==> src/rtl/mul_pkg.sv <==
// ---------------------------------------------------------------------------
// mul_pkg
// Shared definitions for the decimal-digit-stream to binary rebuilder.
//   state_t   : controller states (IDLE, MUL1, MUL2, DONE)
//   DIGIT_MAX : largest legal decimal digit; larger digits are clamped to it
//   SAT_MAX   : value the 8-bit result saturates at
//   ACC_W     : width of the intermediate shift-add datapath
// ---------------------------------------------------------------------------
package mul_pkg;

    typedef enum logic [1:0] {
        IDLE = 2'd0,
        MUL1 = 2'd1,
        MUL2 = 2'd2,
        DONE = 2'd3
    } state_t;

    localparam logic [3:0] DIGIT_MAX = 4'd9;
    localparam logic [7:0] SAT_MAX   = 8'd255;
    localparam int         ACC_W     = 12;

    // Clamp an incoming digit into the legal decimal range.
    function automatic logic [3:0] clamp_digit(input logic [3:0] d);
        return (d > DIGIT_MAX) ? DIGIT_MAX : d;
    endfunction

endpackage

==> src/rtl/mul_10_step.sv <==
// ---------------------------------------------------------------------------
// mul_10_step
// Combinational shift-add datapath for one acc = acc*10 + digit step.
// The multiply is split over two cycles by the controller: first the
// acc<<3 term is produced and registered, then it is added to acc<<1 and
// the digit.
//   i_acc   : current 8-bit accumulator
//   i_digit : clamped digit (0..9)
//   i_t     : registered acc<<3 term from the previous cycle
//   o_t     : acc<<3 term, to be registered by the controller
//   o_sat   : new accumulator value, saturated to SAT_MAX
//   o_ovf   : the unsaturated sum exceeded SAT_MAX
// ---------------------------------------------------------------------------
module mul_10_step
    import mul_pkg::*;
(
    input  logic [7:0]       i_acc,
    input  logic [3:0]       i_digit,
    input  logic [ACC_W-1:0] i_t,
    output logic [ACC_W-1:0] o_t,
    output logic [7:0]       o_sat,
    output logic             o_ovf
);

    logic [ACC_W-1:0] w_acc_ext;
    logic [ACC_W-1:0] w_sum;

    assign w_acc_ext = {{(ACC_W-8){1'b0}}, i_acc};
    assign o_t       = w_acc_ext << 3;

    // Worst case 255*10 + 9 = 2559 fits comfortably in ACC_W bits.
    assign w_sum = i_t + (w_acc_ext << 1) + {{(ACC_W-4){1'b0}}, i_digit};

    assign o_ovf = (w_sum > {{(ACC_W-8){1'b0}}, SAT_MAX});
    assign o_sat = o_ovf ? SAT_MAX : w_sum[7:0];

endmodule

==> src/rtl/mul_acc_10.sv <==
// ---------------------------------------------------------------------------
// mul_acc_10
// Rebuilds a binary value from a most-significant-first decimal digit
// stream (acc = acc*10 + digit), saturating at 255.  Each digit takes three
// cycles: accept (IDLE), shift term (MUL1), add/update (MUL2).  After the
// digit flagged last, the result is held in DONE until the consumer takes it.
//   clk       : system clock, rising edge
//   rst       : asynchronous active-high reset
//   in_valid  : digit offered
//   in_ready  : digit accepted this cycle (IDLE only)
//   in_digit  : decimal digit; values above 9 are clamped and flagged
//   in_last   : digit is the final one of the number
//   out_valid : result held (DONE)
//   out_ready : consumer takes the result
//   out       : reconstructed value, saturated to 255
//   out_ovf   : value exceeded 255 at some step
//   out_err   : at least one digit was greater than 9
// ---------------------------------------------------------------------------
module mul_acc_10
    import mul_pkg::*;
(
    input  logic       clk,
    input  logic       rst,
    input  logic       in_valid,
    output logic       in_ready,
    input  logic [3:0] in_digit,
    input  logic       in_last,
    output logic       out_valid,
    input  logic       out_ready,
    output logic [7:0] out,
    output logic       out_ovf,
    output logic       out_err
);

    state_t           r_state;
    logic [7:0]       r_acc;
    logic [ACC_W-1:0] r_t;
    logic [3:0]       r_digit;
    logic             r_last;
    logic             r_ovf;
    logic             r_err;

    logic [ACC_W-1:0] w_t;
    logic [7:0]       w_sat;
    logic             w_ovf;

    mul_10_step u_step (
        .i_acc   (r_acc),
        .i_digit (r_digit),
        .i_t     (r_t),
        .o_t     (w_t),
        .o_sat   (w_sat),
        .o_ovf   (w_ovf)
    );

    always_ff @(posedge clk or posedge rst) begin
        if (rst) begin
            r_state <= IDLE;
            r_acc   <= 8'd0;
            r_t     <= '0;
            r_digit <= 4'd0;
            r_last  <= 1'b0;
            r_ovf   <= 1'b0;
            r_err   <= 1'b0;
        end else begin
            case (r_state)
                IDLE: begin
                    if (in_valid) begin
                        r_digit <= clamp_digit(in_digit);
                        r_last  <= in_last;
                        if (in_digit > DIGIT_MAX) begin
                            r_err <= 1'b1;
                        end
                        r_state <= MUL1;
                    end
                end
                MUL1: begin
                    r_t     <= w_t;
                    r_state <= MUL2;
                end
                MUL2: begin
                    // Once saturated, acc*10 always exceeds the limit again,
                    // so the result stays pinned at SAT_MAX.
                    r_acc <= w_sat;
                    if (w_ovf) begin
                        r_ovf <= 1'b1;
                    end
                    r_state <= r_last ? DONE : IDLE;
                end
                DONE: begin
                    if (out_ready) begin
                        r_acc   <= 8'd0;
                        r_ovf   <= 1'b0;
                        r_err   <= 1'b0;
                        r_state <= IDLE;
                    end
                end
                default: r_state <= IDLE;
            endcase
        end
    end

    // in_ready is gated by rst so it drops immediately while reset is held.
    assign in_ready  = (r_state == IDLE) && !rst;
    assign out_valid = (r_state == DONE);
    assign out       = out_valid ? r_acc : 8'd0;
    assign out_ovf   = out_valid ? r_ovf : 1'b0;
    assign out_err   = out_valid ? r_err : 1'b0;

endmodule
==> config.mk <==
export PLATFORM = asap7
export DESIGN_NAME = mul_acc_10
export DESIGN_NICKNAME = d
export VERILOG_FILES = /design/src/rtl/mul_pkg.sv /design/src/rtl/mul_10_step.sv /design/src/rtl/mul_acc_10.sv
export SDC_FILE = /design/constraint.sdc
export NUM_CORES = 1
export LEC_CHECK = 0
export BUFFER_PORTS_ARGS = -buffer_cell BUFx4_ASAP7_75t_R
export CAP_MARGIN = 20
export CORE_MARGIN = 1.5
export CORE_UTILIZATION = 55
export CORNER = WC
export CTS_CLUSTER_DIAMETER = 20
export DETAILED_ROUTE_END_ITERATION = 7
export PLACE_DENSITY = 0.79
export REMOVE_ABC_BUFFERS = 1
export SYNTH_ARGS = -nofsm -noshare
export SYNTH_HDL_FRONTEND = slang
export SYNTH_SLANG_ARGS = --single-unit
==> constraint.sdc <==
# times in ps, capacitances in fF
create_clock -name clk -period 1120 [get_ports clk]
set_input_delay 168 -clock clk [delete_from_list [all_inputs] [get_ports clk]]
set_output_delay 168 -clock clk [all_outputs]
set_load 2 [all_outputs]
Yosys cells after proc, flatten, opt, wreduce, memory -nomap -nowiden:

Cells that the tools add are included.

* bits in registers: 25
* input bits: 9
* word-level logic and storage cells: 45
* output and inout bits: 12

* eq/ne operators: 7
* add/subtract/negate cells: 2
* magnitude comparators: 2
* mux-type cells: 17
* reduce and logical (&&, ||, !) cells: 10

Operator list (count)
* $mux 8: 3
* $pmux 8 s2: 1
* $add 11x9->12: 1
* $add 12x4->12: 1
* $gt 12x8->1 const B: 1
* $pmux 2 s4: 1
* $mux 1: 6
* $mux 2: 3
* $reduce_and 2->1: 3
* $eq 2x2->1 const B: 2
* $gt 4x4->1 const B: 1
* $mux 4: 1
* $ne 2x1->1 const B: 2
* $ne 2x2->1 const B: 2
* $pmux 1 s2: 2
* $reduce_and 4->1: 1
* $reduce_bool 2->1: 2
* $reduce_and 3->1: 1
* $eq 2x1->1 const B: 1
* $logic_not 2->1: 1
* $logic_and 1x1->1: 1
* $logic_not 1->1: 1

Logic depth before layout (Yosys ltp):

Gate-level depths: netlist (run 1).

* word-level depth: 5
* depth in mapped cells: 10
* depth with buffers taken out: 10

Hierarchy:

A second synthesis (run 1) with hierarchy kept.

* cells, all modules: 260
* area, all modules: 33.476 um^2

By module, submodules not included
* mul_acc_10: seq. area each 10.993 um^2, cells an instance 145, area an instance 21.054 um^2, times used 1
* mul_10_step: seq. area each 0.000 um^2, cells an instance 115, area an instance 12.422 um^2, times used 1

Least setup slack after synthesis (run 1):

Ideal clock, no wire load.

* path type: reg-to-reg
* start point: register r_t[3]
* end point: register r_acc[4]
* period minus slack after synthesis: 569.8 ps
* data arrival time: 556.8 ps
* stages on the path, launching flop included: 10
* path buffers: 0
* library setup time: 13.0 ps
* path slack: 550.2 ps
* data required time: 1107.0 ps
* cell sequence: DFFASRHQNx1 > FAx1 > AND2x2 > INVx2 > FAx1 > AO32x1 > AO32x1 > OR5x1 > AND4x2 > AO221x1

* longest elaborated chain between the ends: 5

RTL lines
* from (decl): line mul_acc_10.sv:37 `logic [ACC_W-1:0] r_t;`
* from (signal assigned): line mul_acc_10.sv:78 `r_t <= w_t;`
* $add 11x9->12 (*): line mul_10_step.sv:32 `assign w_sum = i_t + (w_acc_ext << 1) + {{(ACC_W-4){1'b0}}, i_digit};`
* $add 12x4->12 (*): line mul_10_step.sv:32
* $gt 12x8->1: line mul_10_step.sv:34 `assign o_ovf = (w_sum > {{(ACC_W-8){1'b0}}, SAT_MAX});`
* $mux 8 (*): line mul_10_step.sv:35 `assign o_sat = o_ovf ? SAT_MAX : w_sum[7:0];`
* $pmux 8 s2 (*): line mul_acc_10.sv:66 `case (r_state)`
* to (signal assigned): line mul_acc_10.sv:84 `r_acc <= w_sat;`
* to (decl): line mul_acc_10.sv:36 `logic [7:0] r_acc;`

Mark *: on every way between the ends. The rest lies on a longest branch, timed or not.
A chain may end at the register's enable or synchronous reset.

Final worst setup path (run 1):

* start point: register r_digit[3]
* end point: register r_acc[5]

* longest elaborated chain between the ends: 4

RTL lines
* from (decl): line mul_acc_10.sv:38 `logic [3:0] r_digit;`
* from (signal assigned): line mul_acc_10.sv:69 `r_digit <= clamp_digit(in_digit);`
* $add 12x4->12 (*): line mul_10_step.sv:32
* $gt 12x8->1: line mul_10_step.sv:34
* $mux 8 (*): line mul_10_step.sv:35
* $pmux 8 s2 (*): line mul_acc_10.sv:66

Marks and branches as above.

==> impl_metrics.xml, run 1 <==
<?xml version="1.0" encoding="UTF-8"?>
<metrics>
  <group name="synthesis">
    <metric name="ys_warn_count" unit="">1</metric>
    <metric name="syn-instance-count" unit="">169</metric>
    <metric name="yosys_top_cell_by_area" unit="">DFFASRHQNx1</metric>
    <metric name="yosys.cell_types.count" unit="">28</metric>
    <metric name="synth_top_area_share" unit="%">40.1</metric>
    <metric name="postSynth.asyncResetShare" unit="%">100</metric>
    <metric name="synth_flop_cell" unit="">DFFASRHQNx1</metric>
    <metric name="synthTopCellsByArea" unit="">DFFASRHQNx1 (40%), OA21x2 (6.0%), AND2x2 (5.9%)</metric>
    <metric name="synth_sequential_area_ratio" unit="%">40.1</metric>
    <metric name="average_footprint_of_a_synthesized_cell" unit="µm²">0.140</metric>
    <metric name="netlist_area" unit="µm²">23.6</metric>
    <metric name="total_of_flip_flops_plus_latches_after_synthesis" unit="">25</metric>
  </group>
  <group name="routing">
    <metric name="drc_errors" unit="">0</metric>
    <metric name="routed_m2_length" unit="µm">144</metric>
    <metric name="wirelength" unit="µm">440</metric>
    <metric name="routedWlPerCell" unit="µm">1.70</metric>
    <metric name="routed-wl-m3" unit="µm">244</metric>
    <metric name="dr_total_vias" unit="">1641</metric>
    <metric name="dr.first_iter.drc_count" unit="">49</metric>
    <metric name="wire_length_on_m4" unit="µm">40</metric>
    <metric name="route.antenna.remaining_nets" unit="">0</metric>
    <metric name="drt_pass1_iterations" unit="">3</metric>
    <metric name="post_drt_via_cell_ratio" unit="">6.34</metric>
  </group>
  <group name="global_routing">
    <metric name="globalRoute.totalOverflow" unit="">0</metric>
    <metric name="grt_max_degree" unit="">27</metric>
    <metric name="first_global_vias" unit="">1551</metric>
    <metric name="global_route_usage_over_all_layers" unit="%">6.24</metric>
    <metric name="grt_first_pass_wirelength" unit="µm">725</metric>
  </group>
  <group name="timing">
    <metric name="setup_total_negative_slack" unit="ps">0</metric>
    <metric name="finalCriticalPeriod" unit="ps">614</metric>
    <metric name="maxSlewViolCount" unit="">0</metric>
    <metric name="skew" unit="ps">8.89</metric>
    <metric name="layout_worst_path_cycle_share" unit="%">54.9</metric>
    <metric name="timing_hold_violations_final" unit="">0</metric>
    <metric name="maxClockFrequency" unit="MHz">1630</metric>
    <metric name="grt_setup_unrepaired" unit="">false</metric>
    <metric name="slew-limit-headroom" unit="%">45.9</metric>
    <metric name="max_slew.worst_pin.slew" unit="ps">173</metric>
    <metric name="timing.final.setup_violations" unit="">0</metric>
  </group>
  <group name="worst_setup_path">
    <metric name="r2r_setup_slack" unit="ps">506</metric>
    <metric name="timing_worst_setup_path_type" unit="">flop to flop</metric>
    <metric name="critPathRequiredTime" unit="ps">1193</metric>
    <metric name="crit_path_top_delay_cell" unit="">DFFASRHQNx1</metric>
    <metric name="path_cells" unit="">FAx1 &gt; AND2x2 &gt; INVx2 &gt; FAx1 &gt; AO32x1 &gt; AO32x1 &gt; OR5x1 &gt; AND4x2 &gt; AO221x1</metric>
    <metric name="timing.critical_path.slowest_cell_delay" unit="ps">123</metric>
    <metric name="critical_path_startpoint_category" unit="">flop</metric>
    <metric name="critical_path_arrival" unit="ps">688</metric>
    <metric name="timing.critical_path.fanout_max" unit="">9</metric>
    <metric name="cp-end-kind" unit="">flop</metric>
  </group>
  <group name="clocking">
    <metric name="clock_tree.buffer_depth" unit="">2</metric>
    <metric name="clock_tree.root_cell" unit="">BUFx2</metric>
    <metric name="cts_setup_buffers" unit="">0</metric>
    <metric name="clock-sinks" unit="">25</metric>
    <metric name="cts_hold_buffers" unit="">0</metric>
    <metric name="cts_resized" unit="">0</metric>
    <metric name="clk_pin_slew_worst_paths" unit="ps">67</metric>
    <metric name="htree_num_levels" unit="">1</metric>
    <metric name="cts_buffers" unit="">3</metric>
    <metric name="tritoncts" unit="">done</metric>
    <metric name="worstSkewPairLatency" unit="ps">75</metric>
  </group>
  <group name="pwr">
    <metric name="power-per-cell-area" unit="nW/µm²">6260</metric>
    <metric name="worst_voltage_drop_across_the_vdd_grid" unit="µV">2390</metric>
    <metric name="static-leakage-power" unit="nW">267</metric>
  </group>
  <group name="place">
    <metric name="buffer_ports.inserted" unit="">20</metric>
    <metric name="dp_hpwl" unit="µm">346</metric>
    <metric name="gp_congestion" unit="">0.533</metric>
  </group>
  <group name="finish">
    <metric name="final_cell_mix" unit="">INVx1 (26), DFFASRHQNx1 (25), TIEHIx1 (25)</metric>
    <metric name="most_common_library_cell_in_the_layout_ignoring_fill_and_taps" unit="">INVx1</metric>
    <metric name="regArea" unit="µm²">9.48</metric>
    <metric name="multiInputGateArea" unit="µm²">12.4</metric>
    <metric name="final_nets" unit="">227</metric>
    <metric name="antenna-diode-count" unit="">0</metric>
    <metric name="layout-drive-gt1-share" unit="%">35.2</metric>
    <metric name="layout_overhead_on_the_synthesized_area" unit="%">18.1</metric>
    <metric name="postLayoutCoreUtil" unit="%">68.8</metric>
    <metric name="filler_cell_count" unit="">226</metric>
  </group>
  <group name="run_status">
    <metric name="run_status" unit="">finished, final reports clean</metric>
  </group>
  <group name="hold_path">
    <metric name="holdCritPathClass" unit="">flop to flop</metric>
  </group>
  <group name="job">
    <metric name="max_cap_violations" unit="">0</metric>
  </group>
  <group name="die">
    <metric name="die_w" unit="µm">9.56</metric>
    <metric name="rows" unit="">23</metric>
    <metric name="ioPinCount" unit="">21</metric>
    <metric name="placeableCoreArea" unit="µm²">40.6</metric>
    <metric name="initial_core_util" unit="%">58.3</metric>
    <metric name="die_height" unit="µm">9.56</metric>
    <metric name="die_area" unit="µm²">91.3</metric>
  </group>
</metrics>
[sequential cells by signal, indices dropped and copies added (netlist names)]
| register | flops |
|---|---|
| r_acc | 8 |
| r_digit | 4 |
| r_err | 1 |
| r_last | 1 |
| r_ovf | 1 |
| r_state | 2 |
| r_t | 8 |
[stage by stage]
| stage | cell area [µm²] | worst slack (ps) | power [W] | hold slack (ps) | std cells |
|---|---|---|---|---|---|
| finish | 27.9 | 506 | 0.000175 | 88.5 | 259 |
| global route | 27.9 | 487 | 0.000182 | 92.9 | 259 |
| CTS | 27.9 | 508 | 0.000175 | 89.7 | 259 |
| detailed placement | 27.6 | 515 | 0.000166 | 91.7 | 255 |
| global placement | 27.6 | 529 | 0.000164 | 90.4 | 255 |
| floorplan | 24.2 | 549 | 0.000148 | 87.0 | 188 |
[kinds of logic (layout without fill, tap and decap cells)]
group,count (synthesis),in the layout,share of synthesized area (%)
AND/OR/NAND/NOR,55,55,21.1
AO/OA/AOI/OAI,34,34,16.3
buffers and inverters,33,53,7.46
flip-flops,25,25,40.1
XOR/XNOR,14,14,9.74
adder cells (fa/ha/maj),7,7,5.12
other,1,25,0.185
[cell usage after synthesis, drive strengths merged, types with 3 or more instances]
cell type / n
AND2: 16
AND3: 5
AO21: 5
AO221: 8
BUF: 5
DFFASRHQN: 25
FA: 4
INV: 28
MAJ: 3
NAND2: 8
NOR2: 8
OA21: 14
OAI21: 3
OR2: 4
OR3: 8
XNOR2: 8
XOR2: 6
[routing by layer]
metal / vias to the layer above / global-route usage, % / share of wire (%)
M5: 0 / 1.47 / 2.3
M2: 927 / 12.9 / 33
M6: 0 / 0 / 0
M3: 93 / 13.6 / 55
M1: 603 / - / -
M4: 18 / 2.19 / 9.1
M7: - / 0 / 0
[worst max-delay path, delay by kind of cell (launching register included)]
kind | cells | cell delay [ps]
DFF | 1 | 123
adders and majority gates | 2 | 129
AOI/OAI and AO/OA | 3 | 163
and+or+nand+nor | 3 | 176
buffers and inverters | 1 | 20
[power by group]
group | internal (W) | total [W] | switching, W
logic | 0.0000636 | 0.000117 | 0.0000527
clock network | 0.00000284 | 0.00000904 | 0.00000619
registers | 0.0000367 | 0.0000493 | 0.0000126
total | 0.000103 | 0.000175 | 0.0000715
[layout make-up]
class	instances	share of cell area, %
well taps	46	4.80
repair buffers	21	7.57
clock buffers	4	1.04
tie cells	25	3.91
flip-flops and latches	25	33.9
multi-input cells	110	44.3
inverters	28	4.49
[path summary, 6_finish.rpt]
| kind | from | to | cells past startpoint |
|---|---|---|---|
| max in group asynchronous | rst | r_acc[4]$_DFFE_PP0P_ | 3 |
| min | r_digit[1]$_DFFE_PP0P_ | r_digit[1]$_DFFE_PP0P_ | 1 |
| max reg2reg | r_digit[3]$_DFFE_PP0P_ | r_acc[5]$_DFFE_PP0P_ | 9 |
| min reg2reg | r_digit[1]$_DFFE_PP0P_ | r_digit[1]$_DFFE_PP0P_ | 1 |
| min in group asynchronous | rst | r_t[7]$_DFFE_PP0P_ | 3 |
| max | r_digit[3]$_DFFE_PP0P_ | r_acc[5]$_DFFE_PP0P_ | 9 |
(Power assumes the default switching activity.)
==> run 2, diff against run 1 <==
==> constraint.sdc (replaced) <==
# times in ps, capacitances in fF
create_clock -name clk -period 630 [get_ports clk]
set_input_delay 94.5 -clock clk [delete_from_list [all_inputs] [get_ports clk]]
set_output_delay 94.5 -clock clk [all_outputs]
set_load 2 [all_outputs]
==> run 2 against run 1 <==
  * Via count is 0.18% higher
  * Hold slack worse by 42 ps
  * Flip-flop and latch count stayed put
  * Final cell count is 2.3% higher
  * Worst setup slack worse by 500 ps
  * Largest power group unchanged
  * Clock skew is 1.0 ps higher
  * Non-clock buffer count is 5 higher
==> impl_metrics.xml, run 2 (synthesis results as in run 1) <==
<?xml version="1.0" encoding="UTF-8"?>
<metrics>
  <group name="run_status">
    <metric name="run_status" unit="">finished, final reports clean</metric>
  </group>
  <group name="timing">
    <metric name="slew-limit-headroom" unit="%">47.8</metric>
    <metric name="timing.hold.ws" unit="ps">46.4</metric>
    <metric name="layout_worst_path_cycle_share" unit="%">99.6</metric>
    <metric name="skew" unit="ps">9.92</metric>
    <metric name="timing.final.setup_violations" unit="">0</metric>
    <metric name="timing_hold_violations_final" unit="">0</metric>
    <metric name="max_slew.worst_pin.slew" unit="ps">167</metric>
    <metric name="maxSlewViolCount" unit="">0</metric>
    <metric name="maxClockFrequency" unit="MHz">1590</metric>
    <metric name="finalCriticalPeriod" unit="ps">627</metric>
  </group>
  <group name="global_routing">
    <metric name="global_route_usage_over_all_layers" unit="%">6.15</metric>
    <metric name="grt_max_degree" unit="">26</metric>
    <metric name="globalRoute.totalOverflow" unit="">0</metric>
    <metric name="grt_first_pass_wirelength" unit="µm">706</metric>
    <metric name="first_global_vias" unit="">1540</metric>
  </group>
  <group name="routing">
    <metric name="post_drt_via_cell_ratio" unit="">6.20</metric>
    <metric name="dr.first_iter.drc_count" unit="">23</metric>
    <metric name="top_signal_layer_used" unit="">M5</metric>
    <metric name="routedWlPerCell" unit="µm">1.72</metric>
    <metric name="dr_total_vias" unit="">1644</metric>
    <metric name="wire_length_on_m4" unit="µm">40</metric>
    <metric name="routed-wl-m3" unit="µm">246</metric>
    <metric name="route.antenna.remaining_nets" unit="">0</metric>
    <metric name="drt_pass1_iterations" unit="">3</metric>
    <metric name="drc_errors" unit="">0</metric>
    <metric name="routed_m2_length" unit="µm">157</metric>
    <metric name="wirelength" unit="µm">457</metric>
  </group>
  <group name="die">
    <metric name="initial_core_util" unit="%">58.3</metric>
    <metric name="ioPinCount" unit="">21</metric>
    <metric name="die_w" unit="µm">9.56</metric>
    <metric name="die_height" unit="µm">9.56</metric>
    <metric name="die_area" unit="µm²">91.3</metric>
    <metric name="placeableCoreArea" unit="µm²">40.6</metric>
    <metric name="rows" unit="">23</metric>
  </group>
  <group name="finish">
    <metric name="layout-drive-gt1-share" unit="%">36.5</metric>
    <metric name="regArea" unit="µm²">9.48</metric>
    <metric name="filler_cell_count" unit="">220</metric>
    <metric name="postLayoutCoreUtil" unit="%">70.3</metric>
    <metric name="final_nets" unit="">233</metric>
    <metric name="antenna-diode-count" unit="">0</metric>
    <metric name="final_cell_mix" unit="">INVx1 (26), DFFASRHQNx1 (25), TIEHIx1 (25)</metric>
    <metric name="most_common_library_cell_in_the_layout_ignoring_fill_and_taps" unit="">INVx1</metric>
    <metric name="top_regs" unit="">r_acc (8), r_t (8), r_digit (4)</metric>
    <metric name="layout_overhead_on_the_synthesized_area" unit="%">20.7</metric>
    <metric name="multiInputGateArea" unit="µm²">12.5</metric>
  </group>
  <group name="worst_setup_path">
    <metric name="timing_worst_setup_path_type" unit="">flop to flop</metric>
    <metric name="critical_path_startpoint_category" unit="">flop</metric>
    <metric name="worstReg2RegEnd" unit="">r_acc[3]$_DFFE_PP0P_</metric>
    <metric name="rr_worst_depth" unit="">9</metric>
    <metric name="worst_r2r_startpoint" unit="">r_acc[2]$_DFFE_PP0P_</metric>
    <metric name="critical_path_arrival" unit="ps">700</metric>
    <metric name="timing.critical_path.fanout_max" unit="">5</metric>
    <metric name="critPathRequiredTime" unit="ps">703</metric>
    <metric name="cp-end-kind" unit="">flop</metric>
    <metric name="r2r_setup_slack" unit="ps">3</metric>
  </group>
  <group name="clocking">
    <metric name="worstSkewPairLatency" unit="ps">77</metric>
    <metric name="clock_tree.buffer_depth" unit="">2</metric>
    <metric name="cts_resized" unit="">0</metric>
    <metric name="clock_tree.root_cell" unit="">BUFx2</metric>
    <metric name="cts_buffers" unit="">3</metric>
    <metric name="cts_hold_buffers" unit="">0</metric>
    <metric name="htree_num_levels" unit="">1</metric>
    <metric name="tritoncts" unit="">done</metric>
    <metric name="clk_pin_slew_worst_paths" unit="ps">69</metric>
    <metric name="clock-sinks" unit="">25</metric>
  </group>
  <group name="hold_path">
    <metric name="holdPathEnd" unit="">r_digit[1]$_DFFE_PP0P_</metric>
    <metric name="holdCritPathClass" unit="">input pin to flop</metric>
    <metric name="hold_depth" unit="">3</metric>
    <metric name="timing.hold.worst.start" unit="">in_digit[3]</metric>
  </group>
  <group name="pwr">
    <metric name="power-per-cell-area" unit="nW/µm²">11300</metric>
    <metric name="static-leakage-power" unit="nW">277</metric>
    <metric name="worst_voltage_drop_across_the_vdd_grid" unit="µV">4070</metric>
  </group>
  <group name="place">
    <metric name="gp_congestion" unit="">0.538</metric>
    <metric name="buffer_ports.inserted" unit="">20</metric>
    <metric name="dp_hpwl" unit="µm">352</metric>
  </group>
  <group name="job">
    <metric name="max_cap_violations" unit="">0</metric>
  </group>
</metrics>
## run 2: worst max-delay path by stage
stage / endpoint / from / depth (start not counted) / slack, ps
final: r_acc[3]$_DFFE_PP0P_ / r_acc[2]$_DFFE_PP0P_ / 9 / 3
after detailed placement: r_acc[0]$_DFFE_PP0P_ / r_t[3]$_DFFE_PP0P_ / 9 / 22
after floorplan: r_acc[4]$_DFFE_PP0P_ / r_t[3]$_DFFE_PP0P_ / 9 / 59
after global placement: r_acc[4]$_DFFE_PP0P_ / r_t[3]$_DFFE_PP0P_ / 9 / 40
after CTS: r_acc[3]$_DFFE_PP0P_ / r_t[3]$_DFFE_PP0P_ / 9 / 13
after global routing: r_acc[4]$_DFFE_PP0P_ / r_acc[2]$_DFFE_PP0P_ / 9 / -14
## run 2: power breakdown
part | internal (W) | switching (W)
logic | 0.000117 | 0.0000972
clock network | 0.00000909 | 0.0000112
registers | 0.0000652 | 0.0000218
## run 2: cell type report
| class | count | share of cell area [%] |
|---|---|---|
| Timing Repair Buffer | 26 | 8.69 |
| Tap cell | 46 | 4.70 |
| Inverter | 28 | 4.39 |
| Sequential cell | 25 | 33.2 |
| Multi-Input combinational cell | 111 | 43.7 |
| Clock buffer | 4 | 1.48 |
| Tie cell | 25 | 3.83 |
## run 2: per-layer routing
| layer | global-route usage [%] | vias up |
|---|---|---|
| M1 | - | 619 |
| M2 | 12.1 | 905 |
| M3 | 13.9 | 102 |
| M4 | 1.69 | 18 |
| M5 | 1.89 | 0 |
| M6 | 0 | 0 |
| M7 | 0 | - |
## run 2: repair_timing
item | CTS | global route
setup buffers | 0 | 4
hold endpoints to repair | 0 | 0
endpoints found under the setup margin | 0 | 7
## run 2: critical path, stage by stage (launching register included)
cell	delay (ps)
DFFASRHQNx1	122
FAx1	107
AND2x2	58
INVx2	20
FAx1	35
AO32x1	59
AO32x1	53
OR5x1	77
AND4x2	42
AO221x1	49
## run 2: through the flow
stage	total power (W)	cell area (µm²)	cells	setup slack (ps)	TNS (ps)
final	0.000322	28.5	265	2.72	0
after global routing	0.000334	28.5	265	-13.8	-89.8
after global placement	0.000292	27.7	256	39.7	0
after floorplan	0.000263	24.2	188	59.3	0
after CTS	0.000316	28.1	260	12.6	0
after detailed placement	0.000296	27.7	256	21.6	0
